## src/rtl/jtag_dtm_pkg.sv

```systemverilog
// Shared types and constants for the RISC-V JTAG DTM TAP.
// The optional IDCODE instruction is controlled by JTAG_DTM_IDCODE_EN (see jtag_dtm_tap).
package jtag_dtm_pkg;

  typedef enum logic [3:0] {
    TAP_TLR,      TAP_RTI,
    TAP_SEL_DR,   TAP_CAP_DR,   TAP_SHIFT_DR, TAP_EXIT1_DR,
    TAP_PAUSE_DR, TAP_EXIT2_DR, TAP_UPD_DR,
    TAP_SEL_IR,   TAP_CAP_IR,   TAP_SHIFT_IR, TAP_EXIT1_IR,
    TAP_PAUSE_IR, TAP_EXIT2_IR, TAP_UPD_IR
  } tap_state_e;

  localparam int IR_W = 5;

  localparam logic [IR_W-1:0] IR_IDCODE  = 5'h01;
  localparam logic [IR_W-1:0] IR_DTMCS   = 5'h10;
  localparam logic [IR_W-1:0] IR_DMI     = 5'h11;
  localparam logic [IR_W-1:0] IR_BYPASS  = 5'h1F;
  localparam logic [IR_W-1:0] IR_CAPTURE = 5'b00001;

  localparam logic [1:0] DMI_OP_NOP   = 2'd0;
  localparam logic [1:0] DMI_OP_READ  = 2'd1;
  localparam logic [1:0] DMI_OP_WRITE = 2'd2;

  localparam logic [1:0] DMI_STAT_OK     = 2'd0;
  localparam logic [1:0] DMI_STAT_FAILED = 2'd2;
  localparam logic [1:0] DMI_STAT_BUSY   = 2'd3;

  localparam int DTMCS_DMIRESET_BIT  = 16;
  localparam int DTMCS_HARDRESET_BIT = 17;

  localparam logic [3:0] DTM_VERSION = 4'd1;

endpackage

```

## src/rtl/jtag_tap_fsm.sv

```systemverilog
// IEEE 1149.1 16-state TAP controller with decoded IR/DR strobes.
module jtag_tap_fsm
  import jtag_dtm_pkg::*;
(
  input  logic tck,
  input  logic rst,
  input  logic tms,
  output logic test_logic_reset,
  output logic capture_ir,
  output logic shift_ir,
  output logic update_ir,
  output logic capture_dr,
  output logic shift_dr,
  output logic update_dr
);

  tap_state_e state, state_nxt;

  // State register; reset parks the TAP in Test-Logic-Reset.
  always_ff @(posedge tck) begin
    if (rst) state <= TAP_TLR;
    else     state <= state_nxt;
  end

  // Next-state on TMS and strobes decoded from the current state.
  always_comb begin
    state_nxt        = state;
    test_logic_reset = (state == TAP_TLR);
    capture_ir       = (state == TAP_CAP_IR);
    shift_ir         = (state == TAP_SHIFT_IR);
    update_ir        = (state == TAP_UPD_IR);
    capture_dr       = (state == TAP_CAP_DR);
    shift_dr         = (state == TAP_SHIFT_DR);
    update_dr        = (state == TAP_UPD_DR);
    unique case (state)
      TAP_TLR:      state_nxt = tms ? TAP_TLR      : TAP_RTI;
      TAP_RTI:      state_nxt = tms ? TAP_SEL_DR   : TAP_RTI;
      TAP_SEL_DR:   state_nxt = tms ? TAP_SEL_IR   : TAP_CAP_DR;
      TAP_CAP_DR:   state_nxt = tms ? TAP_EXIT1_DR : TAP_SHIFT_DR;
      TAP_SHIFT_DR: state_nxt = tms ? TAP_EXIT1_DR : TAP_SHIFT_DR;
      TAP_EXIT1_DR: state_nxt = tms ? TAP_UPD_DR   : TAP_PAUSE_DR;
      TAP_PAUSE_DR: state_nxt = tms ? TAP_EXIT2_DR : TAP_PAUSE_DR;
      TAP_EXIT2_DR: state_nxt = tms ? TAP_UPD_DR   : TAP_SHIFT_DR;
      TAP_UPD_DR:   state_nxt = tms ? TAP_SEL_DR   : TAP_RTI;
      TAP_SEL_IR:   state_nxt = tms ? TAP_TLR      : TAP_CAP_IR;
      TAP_CAP_IR:   state_nxt = tms ? TAP_EXIT1_IR : TAP_SHIFT_IR;
      TAP_SHIFT_IR: state_nxt = tms ? TAP_EXIT1_IR : TAP_SHIFT_IR;
      TAP_EXIT1_IR: state_nxt = tms ? TAP_UPD_IR   : TAP_PAUSE_IR;
      TAP_PAUSE_IR: state_nxt = tms ? TAP_EXIT2_IR : TAP_PAUSE_IR;
      TAP_EXIT2_IR: state_nxt = tms ? TAP_UPD_IR   : TAP_SHIFT_IR;
      TAP_UPD_IR:   state_nxt = tms ? TAP_SEL_DR   : TAP_RTI;
      default:      state_nxt = TAP_TLR;
    endcase
  end

endmodule

```

## src/rtl/jtag_dtm_tap.sv

```systemverilog
// RISC-V JTAG DTM: TAP, IR/IDCODE/BYPASS/DTMCS/DMI registers and the DMI
// valid/ready request + response interface toward the Debug Module.
// Define JTAG_DTM_IDCODE_EN to include the IDCODE instruction; without it
// IR resets to BYPASS and 0x01 decodes as BYPASS.
module jtag_dtm_tap
  import jtag_dtm_pkg::*;
#(
  parameter int          ABITS       = 7,
  parameter logic [31:0] IDCODE_VAL  = 32'h1000_0CFD,
  parameter int          IDLE_CYCLES = 1
) (
  input  logic             TCK,
  input  logic             RST,
  input  logic             TMS,
  input  logic             TDI,
  output logic             TDO,
  output logic             TDO_EN,
  output logic             DMI_REQ_VALID,
  input  logic             DMI_REQ_READY,
  output logic [ABITS-1:0] DMI_REQ_ADDR,
  output logic [31:0]      DMI_REQ_DATA,
  output logic [1:0]       DMI_REQ_OP,
  input  logic             DMI_RSP_VALID,
  input  logic [31:0]      DMI_RSP_DATA,
  input  logic [1:0]       DMI_RSP_OP
);

  localparam int DRW = ABITS + 34;
  localparam int LW  = $clog2(DRW);

  // Field order matches the DMI scan register, so a scan casts straight in.
  typedef struct packed {
    logic [ABITS-1:0] addr;
    logic [31:0]      data;
    logic [1:0]       op;
  } dmi_req_t;

  logic tlr, capture_ir, shift_ir, update_ir, capture_dr, shift_dr, update_dr;

  logic [IR_W-1:0] ir, ir_sr;
  logic [DRW-1:0]  dr_sr, dr_cap, dr_nxt;
  logic [LW-1:0]   dr_msb;
  logic            is_idcode, is_dtmcs, is_dmi;

  dmi_req_t    req, upd;
  logic        req_valid, outstanding;
  logic [1:0]  dmistat;
  logic [31:0] rsp_buf, dtmcs;

  jtag_tap_fsm u_fsm (
    .tck              (TCK),
    .rst              (RST),
    .tms              (TMS),
    .test_logic_reset (tlr),
    .capture_ir       (capture_ir),
    .shift_ir         (shift_ir),
    .update_ir        (update_ir),
    .capture_dr       (capture_dr),
    .shift_dr         (shift_dr),
    .update_dr        (update_dr)
  );

`ifdef JTAG_DTM_IDCODE_EN
  localparam logic [IR_W-1:0] IR_RESET = IR_IDCODE;
  assign is_idcode = (ir == IR_IDCODE);
`else
  localparam logic [IR_W-1:0] IR_RESET = IR_BYPASS;
  assign is_idcode = 1'b0;
`endif

  assign is_dtmcs = (ir == IR_DTMCS);
  assign is_dmi   = (ir == IR_DMI);
  assign upd      = dmi_req_t'(dr_sr);

  assign dtmcs = {14'b0, 1'b0, 1'b0, 1'b0, 3'(IDLE_CYCLES), dmistat,
                  6'(ABITS), DTM_VERSION};

  // Capture value and length of the selected DR; shift inserts TDI at its MSB.
  always_comb begin
    dr_cap = '0;
    dr_msb = '0;
    if (is_idcode) begin
      dr_cap[31:0] = IDCODE_VAL;
      dr_msb       = LW'(31);
    end else if (is_dtmcs) begin
      dr_cap[31:0] = dtmcs;
      dr_msb       = LW'(31);
    end else if (is_dmi) begin
      dr_cap = {req.addr, rsp_buf, (outstanding ? DMI_STAT_BUSY : dmistat)};
      dr_msb = LW'(DRW - 1);
    end
    dr_nxt         = dr_sr >> 1;
    dr_nxt[dr_msb] = TDI;
  end

  // IR and DR shift paths.
  always_ff @(posedge TCK) begin
    if (RST) begin
      ir    <= IR_RESET;
      ir_sr <= '0;
      dr_sr <= '0;
    end else begin
      if (tlr)        ir    <= IR_RESET;
      if (capture_ir) ir_sr <= IR_CAPTURE;
      if (shift_ir)   ir_sr <= {TDI, ir_sr[IR_W-1:1]};
      if (update_ir)  ir    <= ir_sr;
      if (capture_dr) dr_sr <= dr_cap;
      if (shift_dr)   dr_sr <= dr_nxt;
    end
  end

  // DMI request/response tracking; later statements take priority
  // (hard reset beats a same-cycle response).
  always_ff @(posedge TCK) begin
    if (RST) begin
      req         <= '0;
      req_valid   <= 1'b0;
      outstanding <= 1'b0;
      dmistat     <= DMI_STAT_OK;
      rsp_buf     <= '0;
    end else begin
      if (req_valid && DMI_REQ_READY) req_valid <= 1'b0;
      if (DMI_RSP_VALID && outstanding) begin
        rsp_buf     <= DMI_RSP_DATA;
        outstanding <= 1'b0;
        if (DMI_RSP_OP == DMI_STAT_FAILED && dmistat == DMI_STAT_OK)
          dmistat <= DMI_STAT_FAILED;
      end
      if (capture_dr && is_dmi && outstanding && dmistat == DMI_STAT_OK)
        dmistat <= DMI_STAT_BUSY;
      if (update_dr && is_dtmcs) begin
        if (dr_sr[DTMCS_DMIRESET_BIT] || dr_sr[DTMCS_HARDRESET_BIT])
          dmistat <= DMI_STAT_OK;
        if (dr_sr[DTMCS_HARDRESET_BIT]) begin
          outstanding <= 1'b0;
          req_valid   <= 1'b0;
        end
      end
      if (update_dr && is_dmi && dmistat == DMI_STAT_OK && !outstanding &&
          (upd.op == DMI_OP_READ || upd.op == DMI_OP_WRITE)) begin
        req         <= upd;
        req_valid   <= 1'b1;
        outstanding <= 1'b1;
      end
    end
  end

  assign TDO_EN        = shift_ir | shift_dr;
  assign TDO           = shift_ir ? ir_sr[0] : (shift_dr ? dr_sr[0] : 1'b0);
  assign DMI_REQ_VALID = req_valid;
  assign DMI_REQ_ADDR  = req.addr;
  assign DMI_REQ_DATA  = req.data;
  assign DMI_REQ_OP    = req.op;

endmodule

```

## config.mk

```make
export PLATFORM = ihp-sg13g2
export DESIGN_NAME = jtag_dtm_tap
export DESIGN_NICKNAME = d
export VERILOG_FILES = /design/src/rtl/jtag_dtm_pkg.sv /design/src/rtl/jtag_tap_fsm.sv /design/src/rtl/jtag_dtm_tap.sv
export SDC_FILE = /design/constraint.sdc
export NUM_CORES = 1
export LEC_CHECK = 0
export BUFFER_PORTS_ARGS = -buffer_cell sg13g2_buf_2
export CAP_MARGIN = 0
export CORE_MARGIN = 20
export CORE_UTILIZATION = 35
export CTS_BUF_LIST = sg13g2_buf_8 sg13g2_buf_16
export DETAILED_ROUTE_END_ITERATION = 12
export GPL_TIMING_DRIVEN = 0
export PLACE_DENSITY = 0.61
export SLEW_MARGIN = 10
export SYNTH_ARGS = -nofsm -noshare
export SYNTH_HDL_FRONTEND = slang
export SYNTH_SLANG_ARGS = --single-unit
export TNS_END_PERCENT = 30
```

## constraint.sdc

```tcl
create_clock -name TCK -period 1.3 [get_ports TCK]
set_input_delay 0 -clock TCK [delete_from_list [all_inputs] [get_ports TCK]]
set_output_delay 0 -clock TCK [all_outputs]
set_load 0.005 [all_outputs]
```

==> results.md, run 1 <==
* IO Port Bufs at slightly above 80
* Final setup violation count at 9
* Pwr dens at ~670 mW/mm^2
* Max Fclk at around 760 MHz
* Yosys top cell by area: dfrbpq_1
* Cells after Synth at 659
* Critical path's largest stage delay at 0.24 ns
* Hold violation count in the final report at 0
* Grt total ovfl at 0
* Util after Layout at approximately 52%
* Outcome: complete, but fails checks
* Synth area leaders: dfrbpq_1 56%, nand2_1 6.2%, a21oi_1 5.5%
* Share of layout cells above drive strength 1 at 25.0%
* Remaining DRCs at 0
* Maxcap violations at 0
* Clock net sink count at around 130
* Clock root cell: buf_8
* Tmin final at ~1.3 ns
* Fin. max-slew vios at 0
* Number of diodes at 0
* Max-fanout violation count at 1
* Synth Register Bits at roughly 130
* Area grow syn2layout at 44.3%
* Wire length of the first global-routing pass at around 40,000 um
* Area taken by multi-input logic gates at roughly 0.0042 sq mm
* Sequential-to-total area share from yosys stat at 56.0%
* Synthesis Warnings at 1
* Clock-pin slew on the worst setup and hold paths at approximately 0.03 ns
* CP top delay family: simple AND/OR/NAND/NOR gates
* Worst Max-Slew Pin Slew at ~0.28 ns
* Origin of the worst min-delay path: RST
* Final nets at about 1,100
* Vias in the first global route at roughly 5,800
* Die Ht at roughly 220 um
* Gr usage total at between 7 and 8%
* Most frequent CP cell: buf_16
* Initial core utilization at 35.8%
* Reg area at 0.00647 sq mm
* Metal4 wire len at slightly below 500 um
* Buf/Inv on CP at 6
* Row cnt at between 40 and 50
* Fill cell count at 1,797
* Syn avg cell area at approximately 18 sq um
* Finished Layout Cells at 1,043
* Worst slew margin at around 90%
* Crit-path cells: buf_8 > inv_8 > nor4_2 > and4_1 > buf_8 > buf_16 > buf_16 > buf_16 > nand2_2 > a21oi_2
* Worst-Skew Late Latency at between 0.3 and 0.4 ns
* Crit path DAT at 1.56 ns
* Total iterations of the first detailed-routing run at 4
* DIE WIDTH at ~220 um
* Core ar. at ~0.032 sq mm
* Worst Clk Skew at approximately 0.0064 ns
* Largest net degree at the start of global routing at 17
* HP Class: in2reg
* RSZ-0062 raised after global routing: true
* Failing checks: max-fanout violations, negative setup slack
* Peak VDD IR at around 13,000 uV
* Detailed Route WL at about 26,000 um
* CP startpoint: u_fsm.state[3]$_SDFF_PP0_
* Fin crit share at 101%
* Clock buffer depth at 3
* Slowest library cell on the worst path: and4_1
* Start of the worst register-to-register path: u_fsm.state[3]$_SDFF_PP0_
* Leak at around 1.1 uW
* Initial antenna violation count at 0
* Final WS setup at -0.0158 ns
* Crit Path Category: reg2reg
* Routed wl Metal3 at 11,800 um
* Metal2 wire length at between 10,000 and 15,000 um
* Post-synth top area share at between 50% and 60%
* Post-route ant nets at 0
* Die area at 0.0491 sq mm
* Drt wl/cell at ~25 um
* Startpoint types: flip-flop
* RD Place Congestion at between 0.5 and 0.6
* Critical path fanouts, max at 8
* CTS tree: done
* Count of different cell masters after synthesis at 36
* Detailed Route Iter0 Violations at ~200
* Tap cell count at 0
* # IOs at 84
* TritonCTS Buffers at 49
* Total power at ~11,000 uW
* Inst Count DP at 914
* DP HPWL at 19,600 um
* CP endpoint kind: flip-flop
* Setup TNS at -0.0775 ns
* Mapped Area at ~0.012 sq mm
* CP Data Required Time at 1.54 ns
* CTS H-tree lvls at 5
* Routed via count at between 5,000 and 6,000
* Main synth FF type: dfrbpq_1
* DR vias/cell at between 5 and 6
[path summary, 6_finish.rpt]
kind	to	slack, ns	cells after the start
setup / recovery	DMI_REQ_DATA[3]$_SDFFE_PP0P_	-0.02	10
hold / removal	DMI_REQ_ADDR[0]$_SDFFE_PP0P_	0.05	4
setup reg to reg	DMI_REQ_DATA[3]$_SDFFE_PP0P_	-0.02	10
hold reg to reg	rsp_buf[11]$_SDFFE_PP0P_	0.29	2
[power breakdown]
part / total [uW] / switching, uW / internal [uW]
Clock: 5160 / 1510 / 3650
Sequential: 5540 / 19.2 / 5530
Combinational: 474 / 250 / 223
[kinds of logic (layout without fill, tap and decap cells)]
kind of cell,after synthesis,after routing,synth area share [%]
flops,132,132,56.0
mux,9,9,1.43
simple gates,250,250,18.6
compound gates,174,174,15.5
other cells,1,132,0.0629
buf+inv,91,344,8.13
xor+xnor,2,2,0.251
[what timing repair did]
item,in CTS,in global routing
pin swaps,21,20
endpoints found under the hold margin,39,0
gates resized for setup,65,48
hold buffers,38,0
setup buffers,27,21
gates cloned,0,0
endpoints found under the setup margin,88,82
[worst reg2reg max path: cells and delay by family, from the launching register on]
kind	cells	stage delay, ns
buffers and inverters	6	0.45
AOI/OAI and AO/OA	1	0.07
and+or+nand+nor	3	0.48
DFF	1	0.18
[synth_stat cells, types with 3 or more instances]
cell type / instances
a221oi_1: 7
inv_1: 41
a22oi_1: 35
nand2b_1: 47
a21oi_2: 20
nor3_1: 7
dfrbpq_1: 132
nor2_1: 25
nand2_1: 99
o21ai_1: 40
nand3_1: 12
nor4_1: 9
buf_2: 9
buf_1: 23
a21oi_1: 70
and2_1: 5
mux2_1: 8
nor2b_1: 6
or2_1: 9
buf_16: 3
nand2_2: 20
buf_8: 12
[registers in the layout, indices dropped and copies added, names as in the netlist, 2 cells and up]
register	count
DMI_REQ_DATA	32
dr_sr	41
dmistat	2
rsp_buf	32
ir_sr	5
DMI_REQ_OP	2
u_fsm.state	4
DMI_REQ_ADDR	7
ir	5
[layer usage]
layer / part of all wire [%] / global-route usage [%]
Metal5: 0 / 0
Metal4: 1.9 / 0.262
Metal3: 45 / 12.0
Metal2: 53 / 16.8
[area by class of cell]
cell class                      count  area share, %
Buffer                             48           4.65
Tie cell                          132           5.75
Clock inverter                      4          0.131
Timing Repair Buffer              201           14.8
Clock buffer                       49           9.03
Sequential cell                   132           38.8
Multi-Input combinational cell    435           25.3
Inverter                           42           1.45
[layout by cell type, fill, tap and decap left out, types with 9 or more instances in the layout]
cell type	count
a21oi_2	25
buf_2	97
a22oi_1	35
buf_8	61
dfrbpq_1	130
nand2_1	89
or2_1	9
buf_16	27
dlygate4sd3_1	38
o21ai_1	40
nand3_1	12
inv_1	45
tiehi	132
nand2b_1	46
nand2_2	30
nor2_1	23
a21oi_1	65
buf_1	70
[stage by stage]
| step | hold slack, ns | cell area [sq um] | setup WS (ns) |
|---|---|---|---|
| floorplan | 0.106 | 12500 | 0.162 |
| global placement | 0.173 | 13200 | -0.0763 |
| detailed placement | 0.174 | 13500 | -0.853 |
| CTS | 0.00881 | 16200 | -0.0774 |
| global route | 0.0369 | 16700 | -0.0708 |
| finish | 0.0473 | 16700 | -0.0158 |
(Power assumes the default switching activity.)
==> run 2: changes to the inputs <==
--- a/config.mk
+++ b/config.mk
@@ -13,6 +13,7 @@
 export DETAILED_ROUTE_END_ITERATION = 12
 export GPL_TIMING_DRIVEN = 0
 export PLACE_DENSITY = 0.61
+export RECOVER_POWER = 100
 export SLEW_MARGIN = 10
 export SYNTH_ARGS = -nofsm -noshare
 export SYNTH_HDL_FRONTEND = slang
==> run 2 against run 1 <==
  * Core utilization fell by 0.26 points
  * Critical endpoint unchanged
  * Sequential share of layout area rose by 0.20 points
  * Worst hold slack improved by 0.035 ns
  * Final area fell by 0.50%
  * Critical path depth did not move
  * Register-to-register slack barely moved
  * Setup slack got worse by 0.0053 ns
  * The run still ends with max-fanout violations, negative setup slack unresolved
  * Sequential power barely moved
  * Maximum frequency fell by 0.40%
  * Largest cell class unchanged
==> results.md, run 2 (synthesis gave the netlist of run 1 again) <==
* Outcome: complete, but fails checks
* Failing checks: max-fanout violations, negative setup slack
* Die Ht at 222 um
* CTS tree: done
* CP Data Required Time at about 1.5 ns
* CP endpoint kind: flip-flop
* Max Fclk at roughly 760 MHz
* Slowest library cell on the worst path: and4_1
* CTS H-tree lvls at 5
* Routed via count at ~5,500
* Initial core utilization at approximately 36%
* Int Pwr at 9400 uW
* Biggest register: dr_sr
* Critical path's largest stage delay at 0.24 ns
* Inst Count DP at just over 900
* Util after Layout at about half
* Max FFs per register at 41
* Crit-path cells: buf_8 > inv_8 > nor4_2 > and4_1 > buf_8 > buf_16 > buf_16 > buf_16 > nand2_2 > a21oi_2
* Post-route ant nets at 0
* Tap cell count at 0
* Worst Clk Skew at roughly 0.0067 ns
* Pwr dens at 674 mW/mm^2
* Leak at about 1.1 uW
* Worst slew margin at a little under 90%
* Wire length of the first global-routing pass at 39,300 um
* Max-fanout violation count at 1
* Final WS setup at -0.0211 ns
* Commonest non-fill, non-tap cell in the layout: tiehi
* Fin crit share at 102%
* Clock buffer depth at 3
* Share of layout cells above drive strength 1 at 20.6%
* Share of power burned in registers at about half
* Vias in the first global route at 5,760
* CP top delay family: simple AND/OR/NAND/NOR gates
* Die area at 0.0491 sq mm
* Sw power at 1770 uW
* # IOs at 84
* Clk network pwr share at 46.1%
* Worst-Skew Late Latency at 0.37 ns
* Crit path DAT at about 1.6 ns
* Gr usage total at 7.12%
* DP HPWL at 19,600 um
* Tmin final at about 1.3 ns
* Fin. max-slew vios at 0
* Commonest non-fill, non-tap cells in the layout: 132 x tiehi, 130 x dfrbpq_1, 116 x buf_1, 89 x nand2_1, 65 x a21oi_1
* Largest net degree at the start of global routing at 17
* Clock root cell: buf_8
* Hold violation count in the final report at 0
* Row cnt at 47
* Final setup violation count at 19
* TritonCTS Buffers at 49
* Number of diodes at 0
* Peak VDD IR at roughly 12,000 uV
* Detailed Route Iter0 Violations at between 150 and 200
* Detailed Route WL at about 26,000 um
* Clock-pin slew on the worst setup and hold paths at ~0.03 ns
* Finished Layout Cells at 1,043
* Critical path fanouts, max at 8
* Drt wl/cell at about 25 um
* Sw Ratio at between 15 and 20%
* Final nets at 1,081
* DP Worst Slack at -0.853 ns
* Worst Max-Slew Pin Slew at 0.271 ns
* Remaining DRCs at 0
* Crit Path Category: reg2reg
* DIE WIDTH at 222 um
* Total iterations of the first detailed-routing run at 4
* Comb power frac at approximately 4.2%
* Startpoint types: flip-flop
* RSZ-0062 raised after global routing: true
* Initial antenna violation count at 0
* Buf/Inv on CP at 6
* Area grow syn2layout at 43.6%
* Grt total ovfl at 0
* HP Class: in2reg
* RD Place Congestion at 0.505
* IO Port Bufs at 82
* Maxcap violations at 0
* Most frequent CP cell: buf_16
* DR vias/cell at between 5 and 6
* Clock net sink count at 132
* Core ar. at around 0.032 sq mm
run 2: changes by cell type in the layout (fill, tap and decap cells not counted):
cell   delta
buf_2    -46
buf_1    +46
run 2: per-stage QoR:
| stage | hold slack, ns | power (uW) | setup TNS, ns | instance area, sq um |
|---|---|---|---|---|
| after floorplan | 0.106 | 5780 | 0 | 12500 |
| after global placement | 0.173 | 5890 | -1.96 | 13200 |
| after detailed placement | 0.174 | 5910 | -37.70 | 13500 |
| after CTS | 0.00881 | 11200 | -2.15 | 16200 |
| after global routing | 0.0692 | 11500 | -1.65 | 16600 |
| final | 0.0820 | 11200 | -0.156 | 16600 |
run 2: final timing paths:
check / cells past startpoint / slack (ns) / from / to
worst min-delay path: 4 / 0.08 / RST / DMI_REQ_ADDR[0]$_SDFFE_PP0P_
worst max-delay path: 10 / -0.02 / u_fsm.state[3]$_SDFF_PP0_ / DMI_REQ_DATA[3]$_SDFFE_PP0P_
worst max register to register: 10 / -0.02 / u_fsm.state[3]$_SDFF_PP0_ / DMI_REQ_DATA[3]$_SDFFE_PP0P_
worst min register to register: 2 / 0.29 / rsp_buf[11]$_SDFFE_PP0P_ / rsp_buf[11]$_SDFFE_PP0P_
run 2: tightest hold or removal path, delay by kind of cell:
kind,cells,cell delay (ns)
buf+inv,2,0.23
mux,1,0.11
simple gates,1,0.07
run 2: what timing repair did:
item	in CTS	in global routing
cloned	0	0
hold endpoints to repair	39	0
endpoints found under the setup margin	88	82
gates resized for setup	65	48
hold buffers	38	0
pin swaps	21	20
setup buffers	27	21
run 2: power groups by stage:
| stage | combinational [uW] | sequential [uW] | clock, uW |
|---|---|---|---|
| finish | 474 | 5540 | 5150 |
| CTS | 441 | 5540 | 5200 |
| floorplan | 206 | 5580 | 0 |
| global route | 515 | 5540 | 5410 |
| detailed placement | 329 | 5580 | 0 |
| global placement | 304 | 5580 | 0 |
run 2: metal layers:
layer / routed length (um) / global-route usage (%) / part of all wire (%)
Metal2: 13500 / 16.8 / 52
Metal3: 11800 / 12.0 / 45
Metal4: 912 / 0.262 / 3.5
Metal5: 0 / 0 / 0
run 2: final cells by class:
type	count	area (sq um)
Multi-Input combinational cell	435	4220
Inverter	42	241
Fill cell	1816	15700
Clock inverter	4	21.8
Sequential cell	132	6470
Tie cell	132	958
Buffer	48	773
Timing Repair Buffer	201	2380
Clock buffer	49	1500
==> run 3: changes to the inputs <==
--- a/config.mk
+++ b/config.mk
@@ -12,7 +12,6 @@
 export CTS_BUF_LIST = sg13g2_buf_8 sg13g2_buf_16
 export DETAILED_ROUTE_END_ITERATION = 12
 export GPL_TIMING_DRIVEN = 0
-export PLACE_DENSITY = 0.61
 export RECOVER_POWER = 100
 export SLEW_MARGIN = 10
 export SYNTH_ARGS = -nofsm -noshare
==> run 3 against run 2 <==
  * The flow finishes with violations (max-fanout violations)
  * Final area fell by 0.92%
  * First-iteration DRC count rose by 5.8%
  * Global-route usage barely moved
  * Clock-buffer cell count did not move
  * Critical path type unchanged
==> results.md, run 3 (synthesis gave the netlist of run 1 again) <==
* Commonest non-fill, non-tap cell in the layout: tiehi
* Remaining DRCs at 0
* Sw power at 1790 uW
* DR vias/cell at 5.31
* Clk network pwr share at between 40% and 50%
* Max FFs per register at 41
* Initial antenna violation count at 0
* Critical path fanouts, max at 8
* Share of power burned in registers at about half
* DIE WIDTH at between 200 and 250 um
* Hold violation count in the final report at 0
* Buf/Inv on CP at 5
* Util after Layout at about half
* Final setup violation count at 0
* WHS at ~0.12 ns
* IO Port Bufs at 82
* Worst slew margin at 88.1%
* Max-fanout violation count at 1
* Core ar. at approximately 0.032 sq mm
* Most frequent CP cell: buf_8
* Row cnt at between 40 and 50
* CTS tree: done
* Biggest register: dr_sr
* Drt wl/cell at 25.2 um
* Clock-pin slew on the worst setup and hold paths at approximately 0.030 ns
* HP Class: in2reg
* CTS H-tree lvls at 5
* # IOs at 84
* Detailed Route WL at about 26,000 um
* Failing checks: max-fanout violations
* Total iterations of the first detailed-routing run at 4
* Startpoint types: flip-flop
* Int Pwr at 9390 uW
* Crit path DAT at about 1.5 ns
* Commonest non-fill, non-tap cells in the layout: 132 x tiehi, 131 x dfrbpq_1, 119 x buf_1, 92 x nand2_1, 64 x a21oi_1
* CP endpoint kind: flip-flop
* Worst Max-Slew Pin Slew at roughly 0.30 ns
* Number of diodes at 0
* Grt total ovfl at 0
* Slowest library cell on the worst path: dfrbpq_1
* Worst Clk Skew at around 0.006 ns
* Maxcap violations at 0
* Clock root cell: buf_8
* Initial core utilization at between 30% and 40%
* RSZ-0062 raised after global routing: true
* Fin crit share at between 90% and 100%
* Outcome: complete, but fails checks
* Fill cell count at between 1,500 and 2,000
* Clock net sink count at between 100 and 150
* Share of layout cells above drive strength 1 at approximately 20%
* RD Place Congestion at between 0.5 and 0.6
* Detailed Route Iter0 Violations at 202
* Peak VDD IR at between 15,000 and 20,000 uV
* TritonCTS Buffers at roughly 50
* Clock buffer depth at 3
* Tap cell count at 0
* Post-route ant nets at 0
* Critical path's largest stage delay at 0.18 ns
* Routed via count at approximately 5,500
* Gr usage total at slightly above 7%
* Crit Path Category: reg2reg
* CP Data Required Time at about 1.5 ns
* Die area at about 0.049 sq mm
* Finished Layout Cells at between 1,000 and 1,500
* Die Ht at ~220 um
* Tmin final at between 1 and 1.5 ns
* Area grow syn2layout at 42.2%
* Fin. max-slew vios at 0
* Sw Ratio at 16.0%
* Largest net degree at the start of global routing at 17
* Final nets at 1,079
* CP top delay family: buffers and inverters
* Comb power frac at roughly 4.2%
* Vias in the first global route at 5,751
* Leak at 1.11 uW
* Total power at 11,200 uW
* Pwr dens at about 680 mW/mm^2
* DP HPWL at 19,400 um
* Inst Count DP at about 910
* Wire length of the first global-routing pass at around 39,000 um
* Crit-path cells: buf_8 > inv_8 > buf_1 > nand4_1 > buf_4 > nor2_2 > buf_8 > nand3_1 > a221oi_1
* Worst-Skew Late Latency at about 0.37 ns
* Max Fclk at between 700 and 800 MHz
## run 3: cell count changes in the layout (fill, tap and decap cells not counted), sizes merged
cell	delta
buf	-2
## run 3: worst reg2reg max path: cells and delay by family (launching register included)
| family | cells | stage delay (ns) |
|---|---|---|
| AOI/OAI and AO/OA | 1 | 0.16 |
| buffers and inverters | 5 | 0.45 |
| DFF | 1 | 0.18 |
| and+or+nand+nor | 3 | 0.36 |
## run 3: final timing paths
path / slack (ns) / to / cells after the start / from
hold / removal: 0.12 / DMI_REQ_ADDR[1]$_SDFFE_PP0P_ / 4 / RST
setup reg to reg: 0.007 / dmistat[1]$_SDFF_PP0_ / 9 / u_fsm.state[3]$_SDFF_PP0_
hold reg to reg: 0.29 / rsp_buf[11]$_SDFFE_PP0P_ / 2 / rsp_buf[11]$_SDFFE_PP0P_
setup / recovery: 0.007 / dmistat[1]$_SDFF_PP0_ / 9 / u_fsm.state[3]$_SDFF_PP0_
## run 3: per-stage QoR
stage	area [sq um]	setup TNS [ns]	setup WS (ns)
finish	16400	0	0.00682
floorplan	12500	0	0.162
detailed placement	13500	-38.34	-0.858
CTS	16200	-2.33	-0.0924
global placement	13200	-1.52	-0.0731
global route	16400	-2.10	-0.0694
## run 3: power groups by stage
stage | Sequential, uW | Clock, uW | Combinational [uW]
after floorplan | 5580 | 0 | 206
after global placement | 5580 | 0 | 305
after detailed placement | 5580 | 0 | 330
after CTS | 5540 | 5220 | 434
after global routing | 5540 | 5430 | 509
final | 5540 | 5170 | 467
## run 3: metal layers
metal   up-vias  wire [um]  GRT usage (%)
Metal2     2474      14000           16.8
Metal5        -          7              0
Metal1     2963          -              -
Metal3       84      11600           11.7
Metal4        2        648          0.704
## run 3: area by class of cell
cell class / instances / area (sq um) / area share [%]
Sequential cell: 132 / 6470 / 39.4
Multi-Input combinational cell: 435 / 4220 / 25.7
Timing Repair Buffer: 199 / 2300 / 14.0
Clock buffer: 49 / 1500 / 9.16
Tie cell: 132 / 958 / 5.83
Buffer: 48 / 715 / 4.35
Inverter: 42 / 243 / 1.48
Clock inverter: 4 / 21.8 / 0.133
## run 3: timing repair
action	4_1_cts	5_1_grt
hold endpoints to repair	39	0
resized for setup	62	32
setup endpoints to repair	88	84
pin swaps	22	23
hold buffers	38	0
setup buffers	21	18
